File: config.mk
export PLATFORM = ihp-sg13g2
export DESIGN_NAME = mem_port_arbiter_flat
export DESIGN_NICKNAME = d
export VERILOG_FILES = /design/src/rtl/mem_port_arbiter_if.sv /design/src/rtl/mem_port_arbiter.sv /design/src/flat_wrapper.sv
export SDC_FILE = /design/constraint.sdc
export NUM_CORES = 1
export LEC_CHECK = 0
export BUFFER_PORTS_ARGS = -buffer_cell sg13g2_buf_2
export CORE_ASPECT_RATIO = 1.4
export CORE_MARGIN = 30
export CORE_UTILIZATION = 48
export DETAILED_ROUTE_END_ITERATION = 8
export GPL_ROUTABILITY_DRIVEN = 0
export PLACE_DENSITY = 0.86
export SYNTH_ARGS = -nofsm -noshare
export SYNTH_HDL_FRONTEND = slang
export SYNTH_SLANG_ARGS = --single-unit
File: constraint.sdc
create_clock -name clk -period 1.3 [get_ports clk]
set_input_delay 0.26 -clock clk [delete_from_list [all_inputs] [get_ports clk]]
set_output_delay 0.26 -clock clk [all_outputs]
set_load 0.02 [all_outputs]
File: src/rtl/mem_port_arbiter_if.sv
// Bundle for the shared memory port: core and loader request channels, the
// boot override, the memory-side strobe/data and the owner indication.
interface mem_port_arbiter_if #(
    parameter int ADDR_W = 32,
    parameter int DATA_W = 32
);
    logic              c_req;
    logic              c_we;
    logic [ADDR_W-1:0] c_addr;
    logic [DATA_W-1:0] c_wdata;
    logic [DATA_W-1:0] c_rdata;
    logic              c_ack;

    logic              l_req;
    logic              l_we;
    logic [ADDR_W-1:0] l_addr;
    logic [DATA_W-1:0] l_wdata;
    logic [DATA_W-1:0] l_rdata;
    logic              l_ack;

    logic              boot;

    logic              m_en;
    logic              m_we;
    logic [ADDR_W-1:0] m_addr;
    logic [DATA_W-1:0] m_wdata;
    logic [DATA_W-1:0] m_rdata;

    logic [1:0]        owner;

    modport slave (
        input  c_req, c_we, c_addr, c_wdata,
        output c_rdata, c_ack,
        input  l_req, l_we, l_addr, l_wdata,
        output l_rdata, l_ack,
        input  boot,
        output m_en, m_we, m_addr, m_wdata,
        input  m_rdata,
        output owner
    );

    modport master (
        output c_req, c_we, c_addr, c_wdata,
        input  c_rdata, c_ack,
        output l_req, l_we, l_addr, l_wdata,
        input  l_rdata, l_ack,
        output boot,
        input  m_en, m_we, m_addr, m_wdata,
        output m_rdata,
        input  owner
    );
endinterface

File: src/rtl/mem_port_arbiter.sv
// Two-requester arbiter (core / program loader) for the unified memory port,
// round-robin with boot override; every access completes with a one-cycle ack.
//
// state  | meaning
// IDLE   | evaluate requests, latch winner onto memory port, strobe m_en
// ACCESS | wait for write commit or MEM_LAT read cycles, capture read data
// DONE   | ack pulse to owner, requests ignored, release ownership
module mem_port_arbiter #(
    parameter int ADDR_W  = 32,
    parameter int DATA_W  = 32,
    parameter int MEM_LAT = 1
) (
    input  logic              clk,
    input  logic              reset,
    mem_port_arbiter_if.slave bus
);
    typedef enum logic [1:0] {
        IDLE   = 2'd0,
        ACCESS = 2'd1,
        DONE   = 2'd2
    } state_t;

    localparam logic [2:0] LAT = 3'(MEM_LAT);

    state_t            r_state,     w_state_nx;
    logic              r_m_en,      w_m_en_nx;
    logic              r_m_we,      w_m_we_nx;
    logic [ADDR_W-1:0] r_m_addr,    w_m_addr_nx;
    logic [DATA_W-1:0] r_m_wdata,   w_m_wdata_nx;
    logic [DATA_W-1:0] r_c_rdata,   w_c_rdata_nx;
    logic [DATA_W-1:0] r_l_rdata,   w_l_rdata_nx;
    logic              r_c_ack,     w_c_ack_nx;
    logic              r_l_ack,     w_l_ack_nx;
    logic [1:0]        r_owner,     w_owner_nx;
    logic              r_last_l,    w_last_l_nx;
    logic [2:0]        r_cnt,       w_cnt_nx;
    logic              w_core_req;
    logic              w_pick_l;
    logic              w_owner_l;

    assign w_core_req = bus.c_req & ~bus.boot;
    // Loader wins when it is alone, or on contention when the core won last.
    assign w_pick_l   = bus.l_req & ~(w_core_req & r_last_l);
    assign w_owner_l  = (r_owner == 2'b10);

    always_ff @(posedge clk or negedge reset) begin
        if (!reset) begin
            r_state   <= IDLE;
            r_m_en    <= 1'b0;
            r_m_we    <= 1'b0;
            r_m_addr  <= '0;
            r_m_wdata <= '0;
            r_c_rdata <= '0;
            r_l_rdata <= '0;
            r_c_ack   <= 1'b0;
            r_l_ack   <= 1'b0;
            r_owner   <= 2'b00;
            r_last_l  <= 1'b1;
            r_cnt     <= '0;
        end else begin
            r_state   <= w_state_nx;
            r_m_en    <= w_m_en_nx;
            r_m_we    <= w_m_we_nx;
            r_m_addr  <= w_m_addr_nx;
            r_m_wdata <= w_m_wdata_nx;
            r_c_rdata <= w_c_rdata_nx;
            r_l_rdata <= w_l_rdata_nx;
            r_c_ack   <= w_c_ack_nx;
            r_l_ack   <= w_l_ack_nx;
            r_owner   <= w_owner_nx;
            r_last_l  <= w_last_l_nx;
            r_cnt     <= w_cnt_nx;
        end
    end

    always_comb begin
        w_state_nx   = r_state;
        w_m_en_nx    = 1'b0;
        w_m_we_nx    = r_m_we;
        w_m_addr_nx  = r_m_addr;
        w_m_wdata_nx = r_m_wdata;
        w_c_rdata_nx = r_c_rdata;
        w_l_rdata_nx = r_l_rdata;
        w_c_ack_nx   = 1'b0;
        w_l_ack_nx   = 1'b0;
        w_owner_nx   = r_owner;
        w_last_l_nx  = r_last_l;
        w_cnt_nx     = r_cnt;

        case (r_state)
            IDLE: begin
                if (w_core_req || bus.l_req) begin
                    w_m_en_nx    = 1'b1;
                    w_m_we_nx    = w_pick_l ? bus.l_we    : bus.c_we;
                    w_m_addr_nx  = w_pick_l ? bus.l_addr  : bus.c_addr;
                    w_m_wdata_nx = w_pick_l ? bus.l_wdata : bus.c_wdata;
                    w_owner_nx   = w_pick_l ? 2'b10 : 2'b01;
                    w_last_l_nx  = w_pick_l;
                    w_cnt_nx     = '0;
                    w_state_nx   = ACCESS;
                end
            end
            ACCESS: begin
                if (r_m_we) begin
                    w_c_ack_nx = ~w_owner_l;
                    w_l_ack_nx = w_owner_l;
                    w_state_nx = DONE;
                end else if (r_cnt == LAT) begin
                    // Data is valid in cycle T+MEM_LAT; ack rises with the capture.
                    if (w_owner_l) w_l_rdata_nx = bus.m_rdata;
                    else           w_c_rdata_nx = bus.m_rdata;
                    w_c_ack_nx = ~w_owner_l;
                    w_l_ack_nx = w_owner_l;
                    w_state_nx = DONE;
                end else begin
                    w_cnt_nx = r_cnt + 3'd1;
                end
            end
            DONE: begin
                w_owner_nx = 2'b00;
                w_state_nx = IDLE;
            end
            default: begin
                w_owner_nx = 2'b00;
                w_state_nx = IDLE;
            end
        endcase
    end

    assign bus.m_en    = r_m_en;
    assign bus.m_we    = r_m_we;
    assign bus.m_addr  = r_m_addr;
    assign bus.m_wdata = r_m_wdata;
    assign bus.c_rdata = r_c_rdata;
    assign bus.l_rdata = r_l_rdata;
    assign bus.c_ack   = r_c_ack;
    assign bus.l_ack   = r_l_ack;
    assign bus.owner   = r_owner;
endmodule

File: src/flat_wrapper.sv
// flat-port wrapper written by rule: the top's interface ports become plain ports
module mem_port_arbiter_flat 
#(
    parameter int ADDR_W  = 32,
    parameter int DATA_W  = 32,
    parameter int MEM_LAT = 1
)
  (clk, reset, bus_c_req, bus_c_we, bus_c_addr, bus_c_wdata, bus_c_rdata, bus_c_ack, bus_l_req, bus_l_we, bus_l_addr, bus_l_wdata, bus_l_rdata, bus_l_ack, bus_boot, bus_m_en, bus_m_we, bus_m_addr, bus_m_wdata, bus_m_rdata, bus_owner);
  mem_port_arbiter_if #(.ADDR_W(ADDR_W), .DATA_W(DATA_W)) bus_i ();
  input  logic clk;
  input  logic reset;
  input wire logic [$bits(bus_i.c_req)-1:0] bus_c_req;
  input wire logic [$bits(bus_i.c_we)-1:0] bus_c_we;
  input wire logic [$bits(bus_i.c_addr)-1:0] bus_c_addr;
  input wire logic [$bits(bus_i.c_wdata)-1:0] bus_c_wdata;
  output wire logic [$bits(bus_i.c_rdata)-1:0] bus_c_rdata;
  output wire logic [$bits(bus_i.c_ack)-1:0] bus_c_ack;
  input wire logic [$bits(bus_i.l_req)-1:0] bus_l_req;
  input wire logic [$bits(bus_i.l_we)-1:0] bus_l_we;
  input wire logic [$bits(bus_i.l_addr)-1:0] bus_l_addr;
  input wire logic [$bits(bus_i.l_wdata)-1:0] bus_l_wdata;
  output wire logic [$bits(bus_i.l_rdata)-1:0] bus_l_rdata;
  output wire logic [$bits(bus_i.l_ack)-1:0] bus_l_ack;
  input wire logic [$bits(bus_i.boot)-1:0] bus_boot;
  output wire logic [$bits(bus_i.m_en)-1:0] bus_m_en;
  output wire logic [$bits(bus_i.m_we)-1:0] bus_m_we;
  output wire logic [$bits(bus_i.m_addr)-1:0] bus_m_addr;
  output wire logic [$bits(bus_i.m_wdata)-1:0] bus_m_wdata;
  input wire logic [$bits(bus_i.m_rdata)-1:0] bus_m_rdata;
  output wire logic [$bits(bus_i.owner)-1:0] bus_owner;
  assign bus_i.c_req = bus_c_req;
  assign bus_i.c_we = bus_c_we;
  assign bus_i.c_addr = bus_c_addr;
  assign bus_i.c_wdata = bus_c_wdata;
  assign bus_c_rdata = bus_i.c_rdata;
  assign bus_c_ack = bus_i.c_ack;
  assign bus_i.l_req = bus_l_req;
  assign bus_i.l_we = bus_l_we;
  assign bus_i.l_addr = bus_l_addr;
  assign bus_i.l_wdata = bus_l_wdata;
  assign bus_l_rdata = bus_i.l_rdata;
  assign bus_l_ack = bus_i.l_ack;
  assign bus_i.boot = bus_boot;
  assign bus_m_en = bus_i.m_en;
  assign bus_m_we = bus_i.m_we;
  assign bus_m_addr = bus_i.m_addr;
  assign bus_m_wdata = bus_i.m_wdata;
  assign bus_i.m_rdata = bus_m_rdata;
  assign bus_owner = bus_i.owner;
  mem_port_arbiter #(.ADDR_W(ADDR_W), .DATA_W(DATA_W), .MEM_LAT(MEM_LAT)) u_core (.clk(clk), .reset(reset), .bus(bus_i));
endmodule
==> results of run 1 <==
## worst max-delay path: stages, from the launching register on
cell and delay [ns]:
dfrbpq_1 0.22, nand2b_2 0.15, nor2_2 0.08, nand4_1 0.14, buf_4 0.14, buf_1 0.16, mux2_1 0.18
## per-layer routing
metal	global-route usage	share of wire	vias up
Metal1	-	-	2593
Metal2	0.219	0.50	2390
Metal3	0.154	0.48	139
Metal4	0.000912	0.025	0
Metal5	0	0	-
## through the flow
stage          worst slack [ns]   util  area (µm²)  hold slack [ns]  cells
3_5_place_dp             -0.133  0.623       13600            0.309    827
3_3_place_gp             0.0111  0.623       13600            0.308    826
5_1_grt                  0.0227  0.696       15200           0.0525    890
6_report                  0.112  0.696       15200           0.0756    890
2_1_floorplan             0.299      -       10600            0.305    486
4_1_cts                  0.0277  0.695       15100           0.0560    888
## registers in the layout, summed over array words and instances, names as in the netlist
name and count:
u_core.bus.l_rdata 32, u_core.bus.m_we 1, u_core.bus.m_addr 32, u_core.bus.m_wdata 32, u_core.bus.owner 2, u_core.r_last_l 1, u_core.bus.l_ack 1, u_core.bus.c_ack 1
u_core.bus.c_rdata 32, u_core.bus.m_en 1, u_core.r_cnt 3, u_core.r_state 2
## where the power goes
| part | total [W] | switching, W | internal (W) |
|---|---|---|---|
| clock | 0.00521 | 0.00154 | 0.00367 |
| combinational | 0.00552 | 0.00311 | 0.00241 |
| sequential | 0.00942 | 0.000742 | 0.00868 |
| total | 0.0201 | 0.00539 | 0.0148 |
## kinds of logic (layout without fill, tap and decap cells)
logic type	count (synthesis)	in the layout	share of synthesized area
buf+inv	106	510	0.0841
flops	140	140	0.645
simple gates	35	35	0.0302
compound gates	141	141	0.132
mux	64	64	0.109
## synth_stat cells
master / number
nor4_1: 1
buf_4: 8
buf_2: 8
nand2_1: 1
nor2b_1: 4
and3_1: 1
nand4_1: 2
nor2_2: 2
a22oi_1: 67
nand2b_1: 9
a21oi_1: 4
inv_1: 70
nor2_1: 9
nand2b_2: 1
nor3_1: 1
buf_8: 11
or2_1: 1
mux2_1: 64
and2_1: 1
dfrbpq_1: 140
o21ai_1: 69
nand3b_1: 1
buf_1: 9
a21o_1: 1
nand3_1: 1
## cell usage in the layout, fill, tap and decap left out, types with 2 or more instances in the layout
cell type  Yosys  layout
buf_1          9      48
nand4_1        2       2
a22oi_1       67      67
a21oi_1        4       4
dfrbpq_1     140     140
nor2b_1        4       4
buf_4          8       4
nand2b_1       9       9
buf_8         11      39
inv_1         70      82
nor2_1         9       9
nor2_2         2       2
o21ai_1       69      69
buf_2          8     321
mux2_1        64      64
buf_16         0      16
## worst max path at each step
| stage | to | slack [ns] | cells after the start |
|---|---|---|---|
| 2_1_floorplan | u_core.r_last_l | 0.30 | 7 |
| 3_3_place_gp | u_core.bus.m_addr[25] | 0.01 | 7 |
| 3_5_place_dp | u_core.bus.m_wdata[23] | -0.13 | 8 |
| 4_1_cts | u_core.bus.m_wdata[23] | 0.03 | 7 |
| 5_1_grt | u_core.bus.m_wdata[3] | 0.02 | 6 |
| 6_report | u_core.bus.l_rdata[24] | 0.11 | 6 |
## repair_timing
item,4_1_cts,5_1_grt
setup buffers,0,2
endpoints found under the setup margin,3,8
pin swaps,0,1
resized for setup,1,2
## final cells by class
type,count,area [µm²]
Sequential cell,140,6860
Fill cell,925,6630
Timing Repair Buffer,379,3460
Multi-Input combinational cell,240,2890
Clock buffer,49,1500
Inverter,70,381
Clock inverter,12,65.3
==> results.yml, run 1 <==
run_status:
  status: "complete, but fails checks"
  violations: "fanout limit"
yosys:
  syn_inst: 486
  ys_seq_area_frac: 0.645
  syn_nets: 653
  ys_ff_latch: 140
  yosys.cell_types.count: 25
  synthTopCellsByArea: "dfrbpq_1, mux2_1, a22oi_1, o21ai_1, inv_1"
  synth_largest_area_cell: "dfrbpq_1"
  ys.warnings.count: 1
  synth_area_um2: 10600
  syn_area_per_cell_um2: 21.9
  yosysTopAreaCellShare: 0.645
setup_path:
  reg2reg_slack_ns: 0.11
  end_kind: "flip-flop"
  worstPathMaxFanout: 8
  r2r_start: "u_core.r_state[1]"
  worst-endpoint-arrival_ns: 1.42
  r2r_cells: 6
  worstSetupStartpoint: "u_core.r_state[1]"
  crit_required_ns: 1.54
  critPathKind: "flip-flop to flip-flop"
  start_kind: "flip-flop"
  timing.rr.end: "u_core.bus.l_rdata[24]"
layout:
  final_layout_size_suffix_gt1_frac: 0.431
  finalNetCount: 1047
  syn_to_final_growth_pct: 42.4
  diodes: 0
pwr:
  vdd_drop_max_uv: 18700
  finalPower_w: 0.0201
  powerDensity_nw_per_um2: 1330
  leakagePower_nw: 561
placement:
  port-buffer-count: 300
  dp_hpwl_um: 25500
clock_tree:
  htreeDepth: 5
  clk_latency_ns: 0.36
  cts_tree: "built"
  clock_sinks: 140
  cts-root-buf: "buf_8"
  cts-buffers-inserted: 49
  clock_path_buffers: 3
  ctsHoldBuffers: 0
  cts.clk_slew.worst_paths_ns: 0.03
detailed_routing:
  vias_per_cell: 5.76
  route.metal4.wl_um: 778
  wire_per_inst_um: 35.0
  drtIter0Drc: 309
  drt-pass1-iter-count: 4
  vias: 5122
  ant_nets: 0
  wl_um: 31200
  wl_metal2_um: 15500
  drc_errors: 0
  dr_wl_metal3_um: 14900
timing:
  setup_tns_ns: 0
  hold_violations: 0
  fmax_ghz: 0.842
  setup_viol: 0
  finalCriticalPeriod_ns: 1.19
  rsz0062_at_grt: "false"
  drv_fanout: 1
  maxSlewHeadroom: 0.904
  fin_skew_ns: 0.00731
  max_slew.worst_pin.slew_ns: 0.240
  fin_crit_sh: 0.914
  drv_slew: 0
die:
  die_area_um2: 43900
  die_height_um: 236
  io_pins: 301
  start_util: 0.488
  num_rows: 46
  fp.dieW_um: 186
  num_tap_cells: 0
  core_area_um2: 21800
worst_hold_path:
  worst_hold_path_type: "input port to flip-flop"
  hold_depth: 3
  min_to: "u_core.bus.m_wdata[4]"
  worstHoldStart: "bus_l_wdata[4]"
run:
  max_cap_viol_count: 0
global_routing:
  grt_pass1_vias: 5287
  grt_max_degree: 17
  grt_pass1_wl_um: 43600
  grt-ovfl-total: 0
  antenna_found_initial: 0
  track_usage: 0.0920
(Power assumes the default switching activity.)
==> inputs of run 2 (changes only) <==
--- a/config.mk
+++ b/config.mk
@@ -5,10 +5,14 @@
 export SDC_FILE = /design/constraint.sdc
 export NUM_CORES = 1
 export LEC_CHECK = 0
+export ABC_AREA = 1
 export BUFFER_PORTS_ARGS = -buffer_cell sg13g2_buf_2
+export CAP_MARGIN = 20
+export CELL_PAD_IN_SITES_DETAIL_PLACEMENT = 0
+export CELL_PAD_IN_SITES_GLOBAL_PLACEMENT = 1
 export CORE_ASPECT_RATIO = 1.4
 export CORE_MARGIN = 30
-export CORE_UTILIZATION = 48
+export CORE_UTILIZATION = 38
 export DETAILED_ROUTE_END_ITERATION = 8
 export GPL_ROUTABILITY_DRIVEN = 0
 export PLACE_DENSITY = 0.86
==> results.yml, run 2 <==
worst_hold_path:
  hold_depth: 3
  worst_hold_path_type: "input port to flip-flop"
clock_tree:
  cts-root-buf: "buf_8"
  cts_tree: "built"
  cts.clk_slew.worst_paths_ns: 0.03
  htreeDepth: 5
  clk_latency_ns: 0.36
  ctsHoldBuffers: 0
  clock_path_buffers: 3
  cts_setup_buffers: 0
  clock_sinks: 140
  cts-buffers-inserted: 49
detailed_routing:
  wl_um: 35300
  vias_per_cell: 5.74
  vias: 6316
  wire_per_inst_um: 32.1
  drt-pass1-iter-count: 4
  ant_nets: 0
  drc_errors: 0
  drtIter0Drc: 310
layout:
  finalNetCount: 1257
  fillers: 1784
  finalNonFillerCells: 1100
  diodes: 0
  final_layout_size_suffix_gt1_frac: 0.374
  layout_common_cells: "buf_2, nand2_1, dfrbpq_1, nand3_1, buf_1"
  syn_to_final_growth_pct: 37.0
  layout_commonest_cell: "buf_2"
yosys:
  ys_ff_latch: 140
  syn_area_per_cell_um2: 17.7
  synth-main-ff-cell: "dfrbpq_1"
  syn_nets: 837
  yosys.cell_types.count: 20
  syn_inst: 670
  yosysMostFrequentCell: "nand2_1"
  synth_commonest_cells: "nand2_1, dfrbpq_1, nand3_1"
  synth_largest_area_cell: "dfrbpq_1"
  synthTopCellsByArea: "dfrbpq_1, nand3_1, nand2_1, nand4_1, o21ai_1"
  synth_area_um2: 11900
  ys_seq_area_frac: 0.577
  ys.warnings.count: 1
  yosysTopAreaCellShare: 0.577
timing:
  fmax_ghz: 0.833
  fin_skew_ns: 0.00761
  setup_tns_ns: 0
  max_slew.worst_pin.slew_ns: 0.231
  finalCriticalPeriod_ns: 1.20
  rsz0062_at_grt: "false"
  maxSlewHeadroom: 0.908
  drv_slew: 0
  fin_crit_sh: 0.924
  setup_viol: 0
  drv_fanout: 1
  hold_violations: 0
setup_path:
  cp_slowest_cell: "dfrbpq_1"
  worst-endpoint-arrival_ns: 1.44
  crit_chain: "nor2_2 > inv_2 > a21oi_2 > buf_8 > buf_2 > buf_2 > nand3_1 > nand3_1"
  worstPathMaxFanout: 8
  critPathKind: "flip-flop to flip-flop"
  end_kind: "flip-flop"
  max_stage_delay_ns: 0.21
  crit_required_ns: 1.54
  start_kind: "flip-flop"
  r2r_cells: 8
placement:
  port-buffer-count: 300
  placed_cells: 1039
  dp_hpwl_um: 29200
global_routing:
  grt_pass1_wl_um: 50600
  track_usage: 0.0811
  grt-ovfl-total: 0
  grt_pass1_vias: 6602
  grt_max_degree: 17
  antenna_found_initial: 0
pwr:
  powerDensity_nw_per_um2: 1270
  vdd_drop_max_uv: 13700
  leakagePower_nw: 1030
die:
  die_area_um2: 56400
  start_util: 0.384
  num_rows: 55
  die_height_um: 269
  core_area_um2: 30900
  io_pins: 301
  fp.dieW_um: 209
  num_tap_cells: 0
run_status:
  status: "complete, but fails checks"
  violations: "fanout limit"
run:
  max_cap_viol_count: 0
[run 2: logic make-up (layout without fill, tap and decap cells)]
logic type      after synthesis  in the layout  share of synthesized area
buf+inv                     102            532                      0.106
compound gates               72             72                     0.0554
flops                       140            140                      0.577
simple gates                355            355                      0.260
xor+xnor                      1              1                    0.00122
[run 2: path summary, 6_finish.rpt]
path,from,slack [ns],end
max,u_core.r_state[1],0.1,u_core.bus.m_wdata[24]
min,bus_c_wdata[3],0.09,u_core.bus.m_wdata[3]
max reg2reg,u_core.r_state[1],0.1,u_core.bus.m_wdata[24]
min reg2reg,u_core.bus.l_rdata[23],0.28,u_core.bus.l_rdata[23]
max in group asynchronous,reset,0.67,u_core.bus.l_rdata[4]
min in group asynchronous,reset,0.27,u_core.bus.m_addr[28]
[run 2: worst max-delay path, delay by kind of cell, from the launching register on]
family                 cells  cell delay (ns)
flip-flops                 1             0.21
AND/OR/NAND/NOR            3             0.32
AO/OA/AOI/OAI              1             0.11
buffers and inverters      4             0.44
[run 2: stage by stage]
step	area [µm²]	util	hold WS (ns)	worst slack, ns	total power, W
global route	16300	0.526	0.0614	0.0168	0.0216
floorplan	11900	-	0.274	0.394	0.0129
detailed placement	14700	0.475	0.280	-0.0679	0.0155
CTS	16300	0.526	0.0629	0.0348	0.0208
global placement	14700	0.475	0.276	0.127	0.0154
finish	16300	0.526	0.0876	0.0993	0.0206
[run 2: area by class of cell]
| type | instances | area (µm²) | share of cell area |
|---|---|---|---|
| clock inverters | 12 | 65.3 | 0.00401 |
| repair buffers | 428 | 3840 | 0.236 |
| flip-flops and latches | 140 | 6860 | 0.421 |
| clock buffers | 49 | 1500 | 0.0924 |
| inverters | 43 | 245 | 0.0150 |
| multi-input cells | 428 | 3760 | 0.231 |
[run 2: per-layer routing]
layer | part of all wire | global-route usage | wire length, µm | vias to the layer above
Metal2 | 0.47 | 0.180 | 16800 | 2946
Metal4 | 0.013 | 0 | 461 | 2
Metal3 | 0.51 | 0.147 | 18100 | 105
Metal5 | 0.000057 | 0 | 2 | -
Metal1 | - | - | - | 3263
[run 2: power by group]
group	internal [W]	switching (W)
combinational	0.00234	0.00364
clock	0.00367	0.00156
sequential	0.00869	0.000716
[run 2: timing repair]
action,4_1_cts,5_1_grt
endpoints found under the setup margin,1,24
pin swaps,0,0
resized for setup,1,1
endpoints found under the hold margin,0,0
==> inputs of run 3 (changes only) <==
--- a/config.mk
+++ b/config.mk
@@ -5,7 +5,6 @@
 export SDC_FILE = /design/constraint.sdc
 export NUM_CORES = 1
 export LEC_CHECK = 0
-export ABC_AREA = 1
 export BUFFER_PORTS_ARGS = -buffer_cell sg13g2_buf_2
 export CAP_MARGIN = 20
 export CELL_PAD_IN_SITES_DETAIL_PLACEMENT = 0
@@ -13,9 +12,11 @@
 export CORE_ASPECT_RATIO = 1.4
 export CORE_MARGIN = 30
 export CORE_UTILIZATION = 38
+export CTS_CLUSTER_SIZE = 5
 export DETAILED_ROUTE_END_ITERATION = 8
 export GPL_ROUTABILITY_DRIVEN = 0
 export PLACE_DENSITY = 0.86
 export SYNTH_ARGS = -nofsm -noshare
 export SYNTH_HDL_FRONTEND = slang
 export SYNTH_SLANG_ARGS = --single-unit
+export TNS_END_PERCENT = 10
==> results.yml, run 3 (synthesis gave the netlist of run 1 again) <==
run_status:
  status: "complete, but fails checks"
  violations: "fanout limit"
die:
  io_pins: 301
  die_area_um2: 52000
  num_rows: 52
  start_util: 0.384
  num_tap_cells: 0
  fp.dieW_um: 201
  core_area_um2: 27700
  die_height_um: 258
global_routing:
  grt-ovfl-total: 0
  antenna_found_initial: 0
  track_usage: 0.0801
  grt_max_degree: 17
  grt_pass1_vias: 5319
  grt_pass1_wl_um: 44300
detailed_routing:
  wire_per_inst_um: 36.0
  drtIter0Drc: 223
  drt-pass1-iter-count: 4
  wl_um: 32000
  vias_per_cell: 5.64
  vias: 5010
  ant_nets: 0
  drc_errors: 0
setup_path:
  critPathKind: "flip-flop to flip-flop"
  cp_slowest_cell: "dfrbpq_1"
  start_kind: "flip-flop"
  crit_family: "simple AND/OR/NAND/NOR gates"
  worstPathMaxFanout: 7
  end_kind: "flip-flop"
  worst-endpoint-arrival_ns: 1.44
  crit_chain: "nand2b_2 > nor2_2 > nand4_1 > buf_2 > buf_1 > mux2_1"
  reg2reg_slack_ns: 0.09
  max_stage_delay_ns: 0.22
  cp.buffers_inverters: 2
  crit_required_ns: 1.53
placement:
  dp_hpwl_um: 26400
  postPlaceCellArea_um2: 13600
  port-buffer-count: 300
  dp_slack_ns: -0.000832
pwr:
  leakagePower_nw: 921
  vdd_drop_max_uv: 8750
  powerDensity_nw_per_um2: 1330
layout:
  final_layout_size_suffix_gt1_frac: 0.435
  syn_to_final_growth_pct: 42.3
  finalNetCount: 1045
  fillers: 1471
  final_cell_area_um2: 15100
  diodes: 0
  layout_common_cells: "buf_2, dfrbpq_1, inv_1, o21ai_1, a22oi_1"
  layout_commonest_cell: "buf_2"
clock_tree:
  htreeDepth: 5
  ctsHoldBuffers: 0
  clock_path_buffers: 3
  cts-buffers-inserted: 49
  cts_resized: 0
  cts_setup_buffers: 0
  cts.clk_slew.worst_paths_ns: 0.02
  cts-root-buf: "buf_8"
  clock_sinks: 140
  clk_latency_ns: 0.36
  cts_tree: "built"
timing:
  setup_ws_ns: 0.0890
  max_slew.worst_pin.slew_ns: 0.285
  maxSlewHeadroom: 0.886
  setup_viol: 0
  drv_slew: 0
  finalCriticalPeriod_ns: 1.21
  fmax_ghz: 0.826
  fin_skew_ns: 0.00558
  rsz0062_at_grt: "false"
  drv_fanout: 1
  fin_crit_sh: 0.932
  hold_violations: 0
  setup_tns_ns: 0
worst_hold_path:
  worst_hold_path_type: "input port to flip-flop"
run:
  max_cap_viol_count: 0
run 3: cell types whose count changed in the layout (fill, tap and decap cells not counted), sizes merged, moves of 3 or more:
cell | previous run | this run
a22oi | 0 | 67
inv | 55 | 82
nor2 | 8 | 11
nand2 | 148 | 1
nand4 | 65 | 2
mux2 | 0 | 64
nor2b | 1 | 4
nand2b | 1 | 10
nand3 | 132 | 1
buf | 477 | 426
run 3: path summary, 6_finish.rpt:
path / startpoint / end / cells past startpoint
max: u_core.r_state[1] / u_core.bus.l_rdata[28] / 6
min: bus_l_addr[9] / u_core.bus.m_addr[9] / 3
max reg2reg: u_core.r_state[1] / u_core.bus.l_rdata[28] / 6
min reg2reg: u_core.bus.l_rdata[4] / u_core.bus.l_rdata[4] / 1
max in group asynchronous: reset / u_core.bus.c_rdata[27] / 3
min in group asynchronous: reset / u_core.bus.l_rdata[0] / 1
run 3: stage by stage:
step	hold slack [ns]	cells	util	power (W)
5_1_grt	0.0473	888	0.546	0.0210
4_1_cts	0.0510	888	0.546	0.0203
6_report	0.0735	888	0.546	0.0201
2_1_floorplan	0.305	486	-	0.0123
3_3_place_gp	0.308	827	0.489	0.0149
3_5_place_dp	0.309	827	0.489	0.0150
run 3: tightest hold or removal path, stage by stage:
cell and delay [ns]:
buf_2 0.06, inv_1 0.03, o21ai_1 0.05
run 3: final cells by class:
| type | instances | area [µm²] | area share |
|---|---|---|---|
| Clock buffer | 49 | 1500 | 0.0994 |
| Clock inverter | 12 | 65.3 | 0.00431 |
| Inverter | 70 | 381 | 0.0252 |
| Multi-Input combinational cell | 240 | 2890 | 0.191 |
| Sequential cell | 140 | 6860 | 0.453 |
| Timing Repair Buffer | 377 | 3440 | 0.227 |
run 3: power breakdown:
part | total (W) | switching (W) | internal (W)
sequential | 0.00939 | 0.000713 | 0.00868
clock | 0.00524 | 0.00157 | 0.00367
combinational | 0.00552 | 0.00311 | 0.00241
run 3: layer usage:
metal   up-vias  GRT usage  wire [µm]
Metal2     2357      0.191      16400
Metal3       58      0.134      15300
Metal4        0   0.000428        274
Metal1     2595          -          -
Metal5        -          0          0
